`config.mk`:
```
export PLATFORM = asap7
export DESIGN_NAME = tap_delay_line_flat
export DESIGN_NICKNAME = d
export VERILOG_FILES = /design/src/rtl/tap_delay_pkg.sv /design/src/rtl/tap_delay_line_if.sv /design/src/rtl/delay_stage.sv /design/src/rtl/tap_delay_line.sv /design/src/flat_wrapper.sv
export SDC_FILE = /design/constraint.sdc
export NUM_CORES = 1
export LEC_CHECK = 0
export BUFFER_PORTS_ARGS = -buffer_cell BUFx2_ASAP7_75t_R
export CORE_MARGIN = 2.5
export CORE_UTILIZATION = 50
export CORNER = BC
export CTS_BUF_LIST = BUFx4_ASAP7_75t_R
export DETAILED_ROUTE_END_ITERATION = 7
export PLACE_DENSITY_LB_ADDON = 0.25
export SLEW_MARGIN = 20
export SYNTH_ARGS = -nofsm -noshare
export SYNTH_HDL_FRONTEND = slang
export SYNTH_SLANG_ARGS = --single-unit
```
`constraint.sdc`:
```
# times in ps, capacitances in fF
create_clock -name clk -period 173 [get_ports clk]
set_input_delay 25.95 -clock clk [delete_from_list [all_inputs] [get_ports clk]]
set_output_delay 25.95 -clock clk [all_outputs]
set_load 5 [all_outputs]
```
`src/rtl/tap_delay_pkg.sv`:
```
// Shared constants and elaboration helpers for the tap delay line.
// Contents:
//   WIDTH_DEF, DEPTH_DEF, NUM_TAPS_DEF - default parameter values
//   sel_width(depth)                   - tap select width, guarded for depth <= 1
//   cnt_width(depth)                   - fill counter width (counts 0..depth)
//   clamp_sel(sel, depth)              - maps out-of-range tap selects to the last stage
package tap_delay_pkg;

    localparam int unsigned WIDTH_DEF    = 4;
    localparam int unsigned DEPTH_DEF    = 8;
    localparam int unsigned NUM_TAPS_DEF = 2;

    // $clog2(1) is 0, which would give a zero-width select; keep at least one bit.
    function automatic int unsigned sel_width(input int unsigned depth);
        return (depth <= 1) ? 1 : $clog2(depth);
    endfunction

    function automatic int unsigned cnt_width(input int unsigned depth);
        return (depth < 1) ? 1 : $clog2(depth + 1);
    endfunction

    // Only reachable for non-power-of-two depths, where the select can encode
    // indices beyond the last stage.
    function automatic int unsigned clamp_sel(input int unsigned sel, input int unsigned depth);
        return (sel >= depth) ? depth - 1 : sel;
    endfunction

endpackage

```
`src/rtl/tap_delay_line_if.sv`:
```
// Sample stream and tap bus of the tap delay line.
// Signals:
//   en, flush          - advance / synchronous clear (flush wins)
//   in_valid, in_data  - sample entering stage 0
//   tap_sel            - per-tap stage index
//   tap_data/tap_valid - per-tap read of the selected stage
//   fill_cnt, full     - enabled shifts since reset/flush, saturating at DEPTH
// Modports: master drives the stream and selects, slave is the delay line.
interface tap_delay_line_if
    import tap_delay_pkg::*;
#(
    parameter int unsigned WIDTH    = WIDTH_DEF,
    parameter int unsigned DEPTH    = DEPTH_DEF,
    parameter int unsigned NUM_TAPS = NUM_TAPS_DEF
);
    localparam int unsigned SELW = sel_width(DEPTH);
    localparam int unsigned CNTW = cnt_width(DEPTH);

    logic                               en;
    logic                               flush;
    logic                               in_valid;
    logic [WIDTH-1:0]                   in_data;
    logic [NUM_TAPS-1:0][SELW-1:0]      tap_sel;
    logic [NUM_TAPS-1:0][WIDTH-1:0]     tap_data;
    logic [NUM_TAPS-1:0]                tap_valid;
    logic [CNTW-1:0]                    fill_cnt;
    logic                               full;

    modport master (
        output en, flush, in_valid, in_data, tap_sel,
        input  tap_data, tap_valid, fill_cnt, full
    );

    modport slave (
        input  en, flush, in_valid, in_data, tap_sel,
        output tap_data, tap_valid, fill_cnt, full
    );

endinterface

```
`src/rtl/delay_stage.sv`:
```
// One stage of the delay line: a WIDTH-bit data register and its valid bit.
// Ports:
//   clk, rstn            - clock, async active-low reset
//   en, flush            - load from input / clear (flush wins)
//   in_valid, in_data    - value loaded on an enabled edge
//   out_valid, out_data  - registered stage contents
module delay_stage
    import tap_delay_pkg::*;
#(
    parameter int unsigned WIDTH = WIDTH_DEF
) (
    input  logic             clk,
    input  logic             rstn,
    input  logic             en,
    input  logic             flush,
    input  logic             in_valid,
    input  logic [WIDTH-1:0] in_data,
    output logic             out_valid,
    output logic [WIDTH-1:0] out_data
);

    logic [WIDTH-1:0] data_q;
    logic             vld_q;

    // Data is captured regardless of in_valid; consumers qualify with the valid bit.
    always_ff @(posedge clk or negedge rstn) begin
        if (!rstn) begin
            data_q <= '0;
            vld_q  <= 1'b0;
        end else if (flush) begin
            data_q <= '0;
            vld_q  <= 1'b0;
        end else if (en) begin
            data_q <= in_data;
            vld_q  <= in_valid;
        end
    end

    assign out_data  = data_q;
    assign out_valid = vld_q;

endmodule

```
`src/rtl/tap_delay_line.sv`:
```
// Multi-tap delay line: DEPTH stages with per-stage valid, NUM_TAPS runtime-selectable
// taps, stall (en), synchronous flush and a saturating fill counter.
// Ports:
//   clk, rstn - clock, async active-low reset
//   bus       - slave side of tap_delay_line_if (stream in, taps and fill status out)
// A tap with select s shows a sample s+1 enabled edges after it was accepted.
module tap_delay_line
    import tap_delay_pkg::*;
#(
    parameter int unsigned WIDTH    = WIDTH_DEF,
    parameter int unsigned DEPTH    = DEPTH_DEF,
    parameter int unsigned NUM_TAPS = NUM_TAPS_DEF
) (
    input logic             clk,
    input logic             rstn,
    tap_delay_line_if.slave bus
);

    localparam int unsigned SELW = sel_width(DEPTH);
    localparam int unsigned CNTW = cnt_width(DEPTH);

    if (DEPTH < 2) begin : g_depth_chk
        $fatal(1, "tap_delay_line: DEPTH must be >= 2");
    end
    if (NUM_TAPS < 1) begin : g_taps_chk
        $fatal(1, "tap_delay_line: NUM_TAPS must be >= 1");
    end

    logic [WIDTH-1:0] stage_data [DEPTH];
    logic             stage_vld  [DEPTH];

    for (genvar i = 0; i < DEPTH; i++) begin : g_stage
        logic [WIDTH-1:0] d_in;
        logic             v_in;

        if (i == 0) begin : g_head
            assign d_in = bus.in_data;
            assign v_in = bus.in_valid;
        end else begin : g_body
            assign d_in = stage_data[i-1];
            assign v_in = stage_vld[i-1];
        end

        delay_stage #(
            .WIDTH (WIDTH)
        ) u_stage (
            .clk       (clk),
            .rstn      (rstn),
            .en        (bus.en),
            .flush     (bus.flush),
            .in_valid  (v_in),
            .in_data   (d_in),
            .out_valid (stage_vld[i]),
            .out_data  (stage_data[i])
        );
    end

    // Counts enabled shifts, not valid entries, so bubbles still advance it.
    logic [CNTW-1:0] fill_q;

    always_ff @(posedge clk or negedge rstn) begin
        if (!rstn) begin
            fill_q <= '0;
        end else if (bus.flush) begin
            fill_q <= '0;
        end else if (bus.en && (fill_q != CNTW'(DEPTH))) begin
            fill_q <= fill_q + 1'b1;
        end
    end

    assign bus.fill_cnt = fill_q;
    assign bus.full     = (fill_q == CNTW'(DEPTH));

    // Tap reads are pure muxes on registered state; only tap_sel is a comb input.
    logic [SELW-1:0] tap_idx [NUM_TAPS];

    for (genvar k = 0; k < NUM_TAPS; k++) begin : g_tap_idx
        assign tap_idx[k] = SELW'(clamp_sel(32'(bus.tap_sel[k]), DEPTH));
    end

    always_comb begin
        bus.tap_data  = '0;
        bus.tap_valid = '0;
        for (int k = 0; k < NUM_TAPS; k++) begin
            bus.tap_data[k]  = stage_data[tap_idx[k]];
            bus.tap_valid[k] = stage_vld[tap_idx[k]];
        end
    end

endmodule

```
`src/flat_wrapper.sv`:
```
// flat-port wrapper written by rule: the top's interface ports become plain ports
module tap_delay_line_flat import tap_delay_pkg::*;
#(
    parameter int unsigned WIDTH    = WIDTH_DEF,
    parameter int unsigned DEPTH    = DEPTH_DEF,
    parameter int unsigned NUM_TAPS = NUM_TAPS_DEF
)
  (clk, rstn, bus_en, bus_flush, bus_in_valid, bus_in_data, bus_tap_sel, bus_tap_data, bus_tap_valid, bus_fill_cnt, bus_full);
  tap_delay_line_if #(.WIDTH(WIDTH), .DEPTH(DEPTH), .NUM_TAPS(NUM_TAPS)) bus_i ();
  input logic clk;
  input logic rstn;
  input wire logic [$bits(bus_i.en)-1:0] bus_en;
  input wire logic [$bits(bus_i.flush)-1:0] bus_flush;
  input wire logic [$bits(bus_i.in_valid)-1:0] bus_in_valid;
  input wire logic [$bits(bus_i.in_data)-1:0] bus_in_data;
  input wire logic [$bits(bus_i.tap_sel)-1:0] bus_tap_sel;
  output wire logic [$bits(bus_i.tap_data)-1:0] bus_tap_data;
  output wire logic [$bits(bus_i.tap_valid)-1:0] bus_tap_valid;
  output wire logic [$bits(bus_i.fill_cnt)-1:0] bus_fill_cnt;
  output wire logic [$bits(bus_i.full)-1:0] bus_full;
  assign bus_i.en = bus_en;
  assign bus_i.flush = bus_flush;
  assign bus_i.in_valid = bus_in_valid;
  assign bus_i.in_data = bus_in_data;
  assign bus_i.tap_sel = bus_tap_sel;
  assign bus_tap_data = bus_i.tap_data;
  assign bus_tap_valid = bus_i.tap_valid;
  assign bus_fill_cnt = bus_i.fill_cnt;
  assign bus_full = bus_i.full;
  tap_delay_line #(.WIDTH(WIDTH), .DEPTH(DEPTH), .NUM_TAPS(NUM_TAPS)) u_core (.clk(clk), .rstn(rstn), .bus(bus_i));
endmodule
```
; After elaboration in Yosys (flattened, before gate mapping)
; Index checks and enable logic that the tools add are counted.
; Widths: inputs -> output; s select.
[totals]
reg_bits = 44
inputBits = 15
elab_cells = 73
[op_classes]
n_addsub = 1
n_lt_le_gt_ge = 2
eq_ne = 2
n_mux = 46
bitwise = 2
reduce_logical = 3
[ops]
columns = operator, n
row1 = $mux 4, 22
row2 = $bmux 4 s3, 2
row3 = $mux 1, 20
row4 = $ge 4x4->1 const B, 2
row5 = $not 3->4, 2
row6 = $bmux 1 s3, 2
row7 = $add 4x1->4 const B, 1
row8 = $eq 4x4->1 const B, 1
row9 = $ne 4x4->1 const B, 1
row10 = $reduce_bool 2->1, 2
row11 = $logic_and 1x1->1, 1

; Logic depth before layout (Yosys ltp)
; Gate-level depths: netlist of the first run.
[depth]
ltp_word = 4
mapped_depth = 5
depth_no_buf = 4

; Modules after synthesis
; From an unflattened synthesis of the first run, not the netlist that was laid out.
[hier_totals]
cells_unflattened = 384
area_unflattened_um2 = 46.685
[modules_own_cells]
columns = mod, n_inst, cells_per_inst, area_each_um2, seq_area_each_um2
row1 = delay_stage, 8, 28, 3.835, 1.895
row2 = tap_delay_line, 1, 160, 16.009, 1.516

; Least setup slack after synthesis of the first run
; Ideal clock, no wire load.
[synth_timing]
path_type = flip-flop to output port
startpoint = register u_core.g_stage[3].u_stage.data_q[0]
endpoint = output bus_tap_data[0]
t_arrival_ps = 123.0
required_time_ps = 147.0
setup_slack_ps = 24.0
path_stages_with_launch = 4
path_cell_list = DFFASRHQNx1 NAND2x1 OA211x2 OR4x1
[synth_via]
elab_chain_cells = 3
[synth_lines]
columns = element, line_no
row1 = "start, declared", delay_stage.sv:22  ; logic [WIDTH-1:0] data_q;
row2 = "start signal, assigned", delay_stage.sv:34  ; data_q <= in_data;
row3 = $bmux 4 s3, tap_delay_line.sv:85  ; bus.tap_data[k] = stage_data[tap_idx[k]];
row4 = $mux 4 (not written as such) (2 in series), tap_delay_line.sv:85
row5 = "end, declared", flat_wrapper.sv:17  ; output wire logic [$bits(bus_i.tap_data)-1:0] bus_tap_data;
; Every way passes these cells. The select of a mux whose other input is x is not followed.

; Final worst setup path of the first run
[layout_timing]
startpoint = register u_core.g_stage[3].u_stage.vld_q
endpoint = output bus_tap_valid[0]
[layout_via]
elab_chain_cells = 3
[layout_lines]
columns = element, line_no
row1 = "start, declared", delay_stage.sv:23  ; logic vld_q;
row2 = "start signal, assigned", delay_stage.sv:35  ; vld_q <= in_valid;
row3 = $bmux 1 s3, tap_delay_line.sv:86  ; bus.tap_valid[k] = stage_vld[tap_idx[k]];
row4 = $mux 1 (not written as such) (2 in series), tap_delay_line.sv:86
row5 = "end, declared", flat_wrapper.sv:18  ; output wire logic [$bits(bus_i.tap_valid)-1:0] bus_tap_valid;
; Every way passes these cells. The select of a mux whose other input is x is not followed.

==> results of run 1 <==
-- logic make-up (layout without fill, tap and decap cells) --
group | Yosys count | in the layout | synth area share [%]
AO/OA/AOI/OAI | 82 | 82 | 24.0
XOR/XNOR | 2 | 2 | 0.845
buffers and inverters | 59 | 125 | 8.97
flip-flops | 44 | 44 | 42.0
other | 1 | 44 | 0.110
AND/OR/NAND/NOR | 106 | 106 | 24.0
-- placed cells by master (no fill, tap or decap), drive strengths merged --
| cell | synthesis | final |
|---|---|---|
| OA211 | 80 | 80 |
| OR3 | 1 | 1 |
| AND3 | 1 | 1 |
| NOR3 | 1 | 1 |
| AND2 | 6 | 6 |
| DFFASRHQN | 44 | 44 |
| OA21 | 1 | 1 |
| NAND2 | 80 | 80 |
| AO21 | 1 | 1 |
| OR4 | 10 | 10 |
| NOR2 | 5 | 5 |
| TIEHI | 1 | 44 |
| AND4 | 2 | 2 |
| INV | 38 | 40 |
| XNOR2 | 2 | 2 |
| BUF | 21 | 85 |
-- cell usage after synthesis (all sizes together) --
cell	n
AND2	6
AND3	1
AND4	2
AO21	1
BUF	21
DFFASRHQN	44
INV	38
NAND2	80
NOR2	5
NOR3	1
OA21	1
OA211	80
OR3	1
OR4	10
TIEHI	1
XNOR2	2
-- per-stage QoR --
stage	cells	area, µm²
finish	467	49.4
floorplan	337	41.6
CTS	457	48.5
global placement	429	45.8
detailed placement	429	45.8
global route	467	49.4
-- per-layer routing --
| layer | up-vias | share of wire [%] |
|---|---|---|
| M1 | 1180 | - |
| M2 | 1753 | 38 |
| M3 | 167 | 51 |
| M4 | 23 | 8.4 |
| M5 | 0 | 2.6 |
| M6 | 0 | 0 |
| M7 | - | 0 |
-- state kept, by name (all words and copies together), names as in the netlist --
| name | cells |
|---|---|
| u_core.bus.fill_cnt | 4 |
| u_core.g_stage.u_stage.out_data | 32 |
| u_core.g_stage.u_stage.out_valid | 8 |
-- worst paths after layout --
| path | startpoint | endpoint | slack (ps) |
|---|---|---|---|
| max | u_core.g_stage[3].u_stage.out_valid$_DFFE_PN0P_ | bus_tap_valid[0] | -28 |
| max reg2reg | u_core.bus.fill_cnt[0]$_DFFE_PN0P_ | u_core.bus.fill_cnt[3]$_DFFE_PN0P_ | 32 |
| max in group asynchronous | rstn | u_core.g_stage[7].u_stage.out_valid$_DFFE_PN0P_ | 121 |
| min reg2reg | u_core.g_stage[4].u_stage.out_data[0]$_DFFE_PN0P_ | u_core.g_stage[5].u_stage.out_data[0]$_DFFE_PN0P_ | 59 |
| min | bus_in_data[2] | u_core.g_stage[0].u_stage.out_data[2]$_DFFE_PN0P_ | 0.09 |
| min in group asynchronous | rstn | u_core.g_stage[7].u_stage.out_data[0]$_DFFE_PN0P_ | 0.7 |
-- layout make-up --
type / instances / area share, %
Multi-Input combinational cell: 190 / 39.3
Sequential cell: 44 / 33.8
Timing Repair Buffer: 79 / 14.3
Tie cell: 44 / 3.90
Tap cell: 64 / 3.78
Inverter: 38 / 3.43
Clock buffer: 6 / 1.24
Clock inverter: 2 / 0.295
-- repair_timing --
action,4_1_cts,5_1_grt
pin swaps,18,16
setup endpoints to repair,11,11
resized for setup,12,1
cloned,0,0
hold buffers,1,4
setup buffers,19,6
endpoints found under the hold margin,18,4
-- power groups by stage --
stage	Clock, µW	Combinational (µW)	Sequential, µW
6_report	218	256	302
5_1_grt	228	268	304
4_1_cts	220	249	303
3_5_place_dp	0	226	312
3_3_place_gp	0	224	312
2_1_floorplan	0	170	312
==> results.cfg, run 1 <==
[setup_path]
cp_cell_sequence = NAND2x1 -> OA211x2 -> OR4x1 -> BUFx3
cp_slowest_cell = DFFASRHQNx1
worstSetupPathType = reg -> out
cp_max_fo = 3
critPathArrivalTime_ps = 175
cp.required_ps = 147
crit_family = flip-flops
reg2regPathDepth = 5
cp-start-kind = flip-flop
endpoint_kind = output port
cp.depth = 4
cp_slowest_stage_delay_ps = 52
crit_buf_inv = 1

[synthesis]
synth_area_per_cell_um2 = 0.135
yosys-top-cells-area = DFFASRHQNx1, OA211x2, NAND2x1
netlist_instances = 294
ys_types = 21
yosys_warnings = 1
syn_area_um2 = 39.7
yosys.area.top_type = DFFASRHQNx1
seq_area_frac_synth_pct = 42.0
yosysTopAreaCellShare_pct = 42.0
yosys_register_bits = 44

[job]
drv_cap = 0

[drt]
wl_per_cell_um = 1.88
wirelength_um = 876
first_pass_iters = 4
ant_nets = 0
dr_wl_m3_um = 443
drt_iter0_markers = 60
drt-vias-per-instance = 6.69
drcViolationCount = 0
wl_m4_um = 74
vias = 3123
drt-m2-wl_um = 334

[clocking]
path_clk_slew_ps = 20
cts_sinks = 44
worstSkewPairLatency_ps = 43
clockBufferDepth = 2
root_buffer = BUFx4
htreeDepth = 2
cts_tree = built
cts_buffers = 5

[power_and_ir_drop]
ir_drop_v = 0.00448
seqPwrFrac_pct = 38.9
power_frac_clock_pct = 28.1
p_total_uw = 776
p_comb_share_pct = 33.0
pwr_density_cell_nw_per_um2 = 15700
switching_share_pct = 36.8
internal_power_uw = 491
p_leak_uw = 0.0282
power.switching_uw = 285

[sta]
rsz0062_at_grt = true
fin_crit_sh_pct = 116
setup_viol = 10
min_period_ps = 201
relSlewSlack_pct = 78.5
whs_ps = 0.0873
tightest_slew_ps = 68.7
fin_ws_ps = -27.7
max_freq_mhz = 4980
clock_skew_ps = 2.71
hold_viol = 0
final.setup.tns_ps = -259
drv_slew = 0

[floorplanning]
fp.dieH_um = 13.9
io_pins = 30
row_count = 32
core_area_um2 = 76.5
die_area_um2 = 193
die_w_um = 13.9
initial_core_util_pct = 51.8

[global_route]
grt_usage_pct = 5.40
use_m4_pct = 1.48
m2_usage_pct = 11.8
grt_pass1_wl_um = 1380
grt_util_m3_pct = 11.4
top_usage_layer = M2
grt_max_degree = 45
grt-ovfl-total = 0
grt_pass1_vias = 2820

[placed_design]
dp_slack_ps = 1.63
gp_congestion = 0.538
dp_hpwl_um = 618
port-buffer-count = 29

[run_status]
status = finished with violations
failed_checks = setup timing

[layout]
fill_cells = 443
multi_input_area_um2 = 19.4
drive_gt1_share_pct = 44.2
nets = 417
post-route-util_pct = 64.5
syn_to_final_growth_pct = 24.4
seq_area_um2 = 16.7
diodes = 0

[worst_hold_path]
min_path_type = in -> reg
worstHoldPathCells = 2
Power figures use the tool's default switching activity.
==> inputs of run 2 (changes only) <==
--- a/config.mk
+++ b/config.mk
@@ -7,7 +7,7 @@
 export LEC_CHECK = 0
 export BUFFER_PORTS_ARGS = -buffer_cell BUFx2_ASAP7_75t_R
 export CORE_MARGIN = 2.5
-export CORE_UTILIZATION = 50
+export CORE_UTILIZATION = 60
 export CORNER = BC
 export CTS_BUF_LIST = BUFx4_ASAP7_75t_R
 export DETAILED_ROUTE_END_ITERATION = 7
==> results.cfg, run 2 (synthesis gave the netlist of run 1 again) <==
[run_status]
status = finished with violations
failed_checks = setup timing

[worst_hold_path]
hold_start = bus_in_valid
min_path_type = in -> reg
worstHoldPathCells = 2
hold_path_end = u_core.g_stage[0].u_stage.out_valid$_DFFE_PN0P_

[clocking]
cts_sinks = 44
cts_tree = built
htreeDepth = 2
cts_buffers = 5
worstSkewPairLatency_ps = 43
root_buffer = BUFx4
path_clk_slew_ps = 19
clockBufferDepth = 2

[floorplanning]
core_area_um2 = 63.0
io_pins = 30
fp.dieH_um = 13.1
initial_core_util_pct = 63.0
die_w_um = 13.1
row_count = 29
die_area_um2 = 172

[setup_path]
cp_max_fo = 3
regToRegSetupSlack_ps = 27
endpoint_kind = output port
reg2reg_from = u_core.bus.fill_cnt[0]$_DFFE_PN0P_
reg2regPathDepth = 5
critPathArrivalTime_ps = 174
cp-start-kind = flip-flop
r2r_end = u_core.bus.fill_cnt[3]$_DFFE_PN0P_
cp.required_ps = 147
worstSetupPathType = reg -> out

[drt]
wl_m4_um = 87
vias = 3116
wl_per_cell_um = 1.87
dr_wl_m3_um = 445
drcViolationCount = 0
first_pass_iters = 4
drt-m2-wl_um = 304
drt-vias-per-instance = 6.85
wirelength_um = 852
ant_nets = 0
drt_iter0_markers = 98

[sta]
hold_viol = 0
max_freq_mhz = 4990
fin_crit_sh_pct = 116
clock_skew_ps = 2.15
rsz0062_at_grt = true
min_period_ps = 200
fin_ws_ps = -27.4
setup_viol = 10
drv_slew = 0
relSlewSlack_pct = 52.4
tightest_slew_ps = 152

[layout]
mostFrequentLayoutCells = NAND2x1, OA211x2, BUFx3
nets = 411
syn_to_final_growth_pct = 22.5
finalInstanceArea_um2 = 48.6
diodes = 0
fin_cells = 455
drive_gt1_share_pct = 43.6
largest_reg_flops = 32

[global_route]
grt_max_degree = 45
grt-ovfl-total = 0
grt_usage_pct = 5.86
grt_pass1_wl_um = 1360
grt_pass1_vias = 2765

[job]
drv_cap = 0

[placed_design]
placed_cells = 416
gp_congestion = 0.544
dp_hpwl_um = 591
dp_slack_ps = 0.158
port-buffer-count = 29
postPlaceCellArea_um2 = 45.0

[power_and_ir_drop]
p_total_uw = 759
pwr_density_cell_nw_per_um2 = 15600
p_leak_uw = 0.0278
ir_drop_v = 0.00483
run 2: worst max-delay path, stage by stage, from the launching register on:
cell and delay, ps:
DFFASRHQNx1 52, INVx1 12, OA211x2 23, OR4x1 27, BUFx3 17
run 2: how the worst max path moves through the flow:
stage                                                 startpoint               end  slack (ps)
2_1_floorplan  u_core.g_stage[3].u_stage.out_data[0]$_DFFE_PN0P_   bus_tap_data[0]          24
3_3_place_gp                                      bus_tap_sel[1]   bus_tap_data[3]         0.3
3_5_place_dp                                      bus_tap_sel[4]   bus_tap_data[5]         0.2
4_1_cts        u_core.g_stage[5].u_stage.out_data[1]$_DFFE_PN0P_   bus_tap_data[1]         -27
5_1_grt          u_core.g_stage[7].u_stage.out_valid$_DFFE_PN0P_  bus_tap_valid[1]         -31
6_report       u_core.g_stage[5].u_stage.out_data[1]$_DFFE_PN0P_   bus_tap_data[1]         -27
run 2: what timing repair did:
action                                 in CTS  in global routing
hold buffers                                0                  2
setup endpoints to repair                  11                 11
endpoints found under the hold margin       0                  2
setup buffers                              26                  3
gates resized for setup                    12                  2
pin swaps                                  22                 13
run 2: where the power goes:
group	switching (µW)	internal, µW	total, µW
logic	133	118	252
registers	22.1	281	303
clock network	128	76.5	205
run 2: cell type report:
cell class | count | area [µm²]
Sequential cell | 44 | 16.7
Tap cell | 58 | 1.69
Timing Repair Buffer | 73 | 6.50
Fill cell | 337 | 14.4
Clock inverter | 3 | 0.190
Clock buffer | 5 | 0.510
Tie cell | 44 | 1.92
Inverter | 38 | 1.71
Multi-Input combinational cell | 190 | 19.4
run 2: stage by stage:
stage	utilization (%)	hold slack, ps	setup TNS (ps)
final	77.1	1.32	-256
after global routing	77.1	0.280	-303
after floorplan	-	9.05	0
after CTS	76.4	0.626	-254
after detailed placement	71.4	47.9	0
after global placement	71.4	47.7	0
run 2: routing by layer:
layer / up-vias / share of wire (%) / track usage, %
M2: 1730 / 36 / 12.9
M6: 0 / 0 / 0
M7: - / 0 / 0
M4: 19 / 10 / 1.89
M1: 1168 / - / -
M5: 0 / 1.8 / 1.06
M3: 199 / 52 / 12.3
==> inputs of run 3 (changes only) <==
--- a/config.mk
+++ b/config.mk
@@ -6,8 +6,10 @@
 export NUM_CORES = 1
 export LEC_CHECK = 0
 export BUFFER_PORTS_ARGS = -buffer_cell BUFx2_ASAP7_75t_R
+export CELL_PAD_IN_SITES_DETAIL_PLACEMENT = 0
+export CELL_PAD_IN_SITES_GLOBAL_PLACEMENT = 1
 export CORE_MARGIN = 2.5
-export CORE_UTILIZATION = 60
+export CORE_UTILIZATION = 49
 export CORNER = BC
 export CTS_BUF_LIST = BUFx4_ASAP7_75t_R
 export DETAILED_ROUTE_END_ITERATION = 7
==> results.cfg, run 3 (synthesis gave the netlist of run 1 again) <==
[run_status]
status = finished with violations
failed_checks = setup timing

[placed_design]
port-buffer-count = 29
dp_hpwl_um = 606
postPlaceCellArea_um2 = 45.6
placed_cells = 428
gp_congestion = 0.552

[sta]
hold_viol = 0
min_period_ps = 201
relSlewSlack_pct = 62.7
max_freq_mhz = 4980
setup_viol = 10
fin_ws_ps = -27.7
whs_ps = 1.00
clock_skew_ps = 2.42
drv_slew = 0
final.setup.tns_ps = -259
tightest_slew_ps = 120
rsz0062_at_grt = true
fin_crit_sh_pct = 116

[floorplanning]
row_count = 32
fp.dieH_um = 14.0
core_area_um2 = 77.0
io_pins = 30
die_area_um2 = 196
initial_core_util_pct = 51.5
die_w_um = 14.0

[setup_path]
worstSetupPathType = reg -> out
cp_cell_sequence = NAND2x1 -> OA211x2 -> OR4x1 -> BUFx3
cp_slowest_stage_delay_ps = 51
regToRegSetupSlack_ps = 29
reg2reg_from = u_core.bus.fill_cnt[3]$_DFFE_PN0P_
endpoint_kind = output port
r2r_end = u_core.bus.fill_cnt[0]$_DFFE_PN0P_
cp.required_ps = 147
reg2regPathDepth = 6
critPathArrivalTime_ps = 175
cp_max_fo = 3
cp-start-kind = flip-flop
cp_slowest_cell = DFFASRHQNx1

[layout]
syn_to_final_growth_pct = 22.1
largest_reg_flops = 32
drive_gt1_share_pct = 42.7
finalInstanceArea_um2 = 48.4
mostFrequentLayoutCells = NAND2x1, OA211x2, DFFASRHQNx1, TIEHIx1, BUFx3
fin_cells = 457
fill_cells = 449
nets = 407
diodes = 0

[drt]
wirelength_um = 881
first_pass_iters = 4
drt_iter0_markers = 69
ant_nets = 0
wl_per_cell_um = 1.93
vias = 3104
drt-vias-per-instance = 6.79
drcViolationCount = 0

[clocking]
path_clk_slew_ps = 19
cts_sinks = 44
cts_buffers = 5
htreeDepth = 2
worstSkewPairLatency_ps = 43
cts_tree = built
clockBufferDepth = 2
root_buffer = BUFx4

[worst_hold_path]
min_path_type = in -> async

[global_route]
grt_pass1_wl_um = 1410
grt_usage_pct = 5.46
grt_max_degree = 45
grt-ovfl-total = 0
grt_pass1_vias = 2802

[power_and_ir_drop]
pwr_density_cell_nw_per_um2 = 15900
p_total_uw = 771
p_leak_uw = 0.0273
ir_drop_v = 0.00481

[job]
drv_cap = 0
run 3: cell types whose count changed in the layout (fill, tap and decap cells not counted), sizes merged:
cell,delta
BUF,-2
INV,-2
run 3: worst max-delay path, delay by kind of cell (launching register included):
family                 cells  cell delay [ps]
flip-flops                 1               51
buffers and inverters      1               18
AO/OA/AOI/OAI              1               27
AND/OR/NAND/NOR            2               35
run 3: report_power, final:
part,total [µW],switching [µW],internal [µW]
Combinational,247,133,114
Sequential,303,22.2,281
Clock,220,122,98.6
Total,771,277,494
run 3: final cells by class:
cell class / count / area (µm²) / share of cell area [%]
repair buffers: 69 / 6.09 / 12.6
clock inverters: 1 / 0.0583 / 0.120
tie cells: 44 / 1.92 / 3.97
clock buffers: 7 / 0.714 / 1.48
inverters: 38 / 1.69 / 3.49
multi-input cells: 190 / 19.4 / 40.0
flip-flops and latches: 44 / 16.7 / 34.4
well taps: 64 / 1.87 / 3.85
run 3: what timing repair did:
| action | CTS | global route |
|---|---|---|
| gates resized for setup | 12 | 1 |
| endpoints found under the hold margin | 0 | 2 |
| setup buffers | 15 | 4 |
| pin swaps | 13 | 10 |
| endpoints found under the setup margin | 11 | 11 |
| hold buffers | 0 | 2 |
run 3: how the worst max path moves through the flow:
stage / end / start / slack [ps]
2_1_floorplan: bus_tap_data[0] / u_core.g_stage[3].u_stage.out_data[0]$_DFFE_PN0P_ / 24
3_3_place_gp: bus_tap_valid[0] / bus_tap_sel[0] / -0.2
3_5_place_dp: bus_tap_valid[0] / bus_tap_sel[0] / -2
4_1_cts: bus_tap_valid[1] / u_core.g_stage[7].u_stage.out_valid$_DFFE_PN0P_ / -28
5_1_grt: bus_tap_valid[1] / u_core.g_stage[7].u_stage.out_valid$_DFFE_PN0P_ / -34
6_report: bus_tap_valid[0] / u_core.g_stage[3].u_stage.out_valid$_DFFE_PN0P_ / -28
run 3: metrics by stage:
stage / util, % / setup slack, ps
2_1_floorplan: - / 24.0
3_3_place_gp: 59.3 / -0.152
3_5_place_dp: 59.3 / -1.52
4_1_cts: 62.2 / -28.2
5_1_grt: 62.9 / -33.6
6_report: 62.9 / -27.7
run 3: metal layers:
layer / wire, µm / track usage (%) / part of all wire (%)
M2: 338 / 12.5 / 38
M6: 0 / 0 / 0
M4: 72 / 1.53 / 8.2
M5: 20 / 1.05 / 2.3
M3: 450 / 11.2 / 51
M7: 0 / 0 / 0
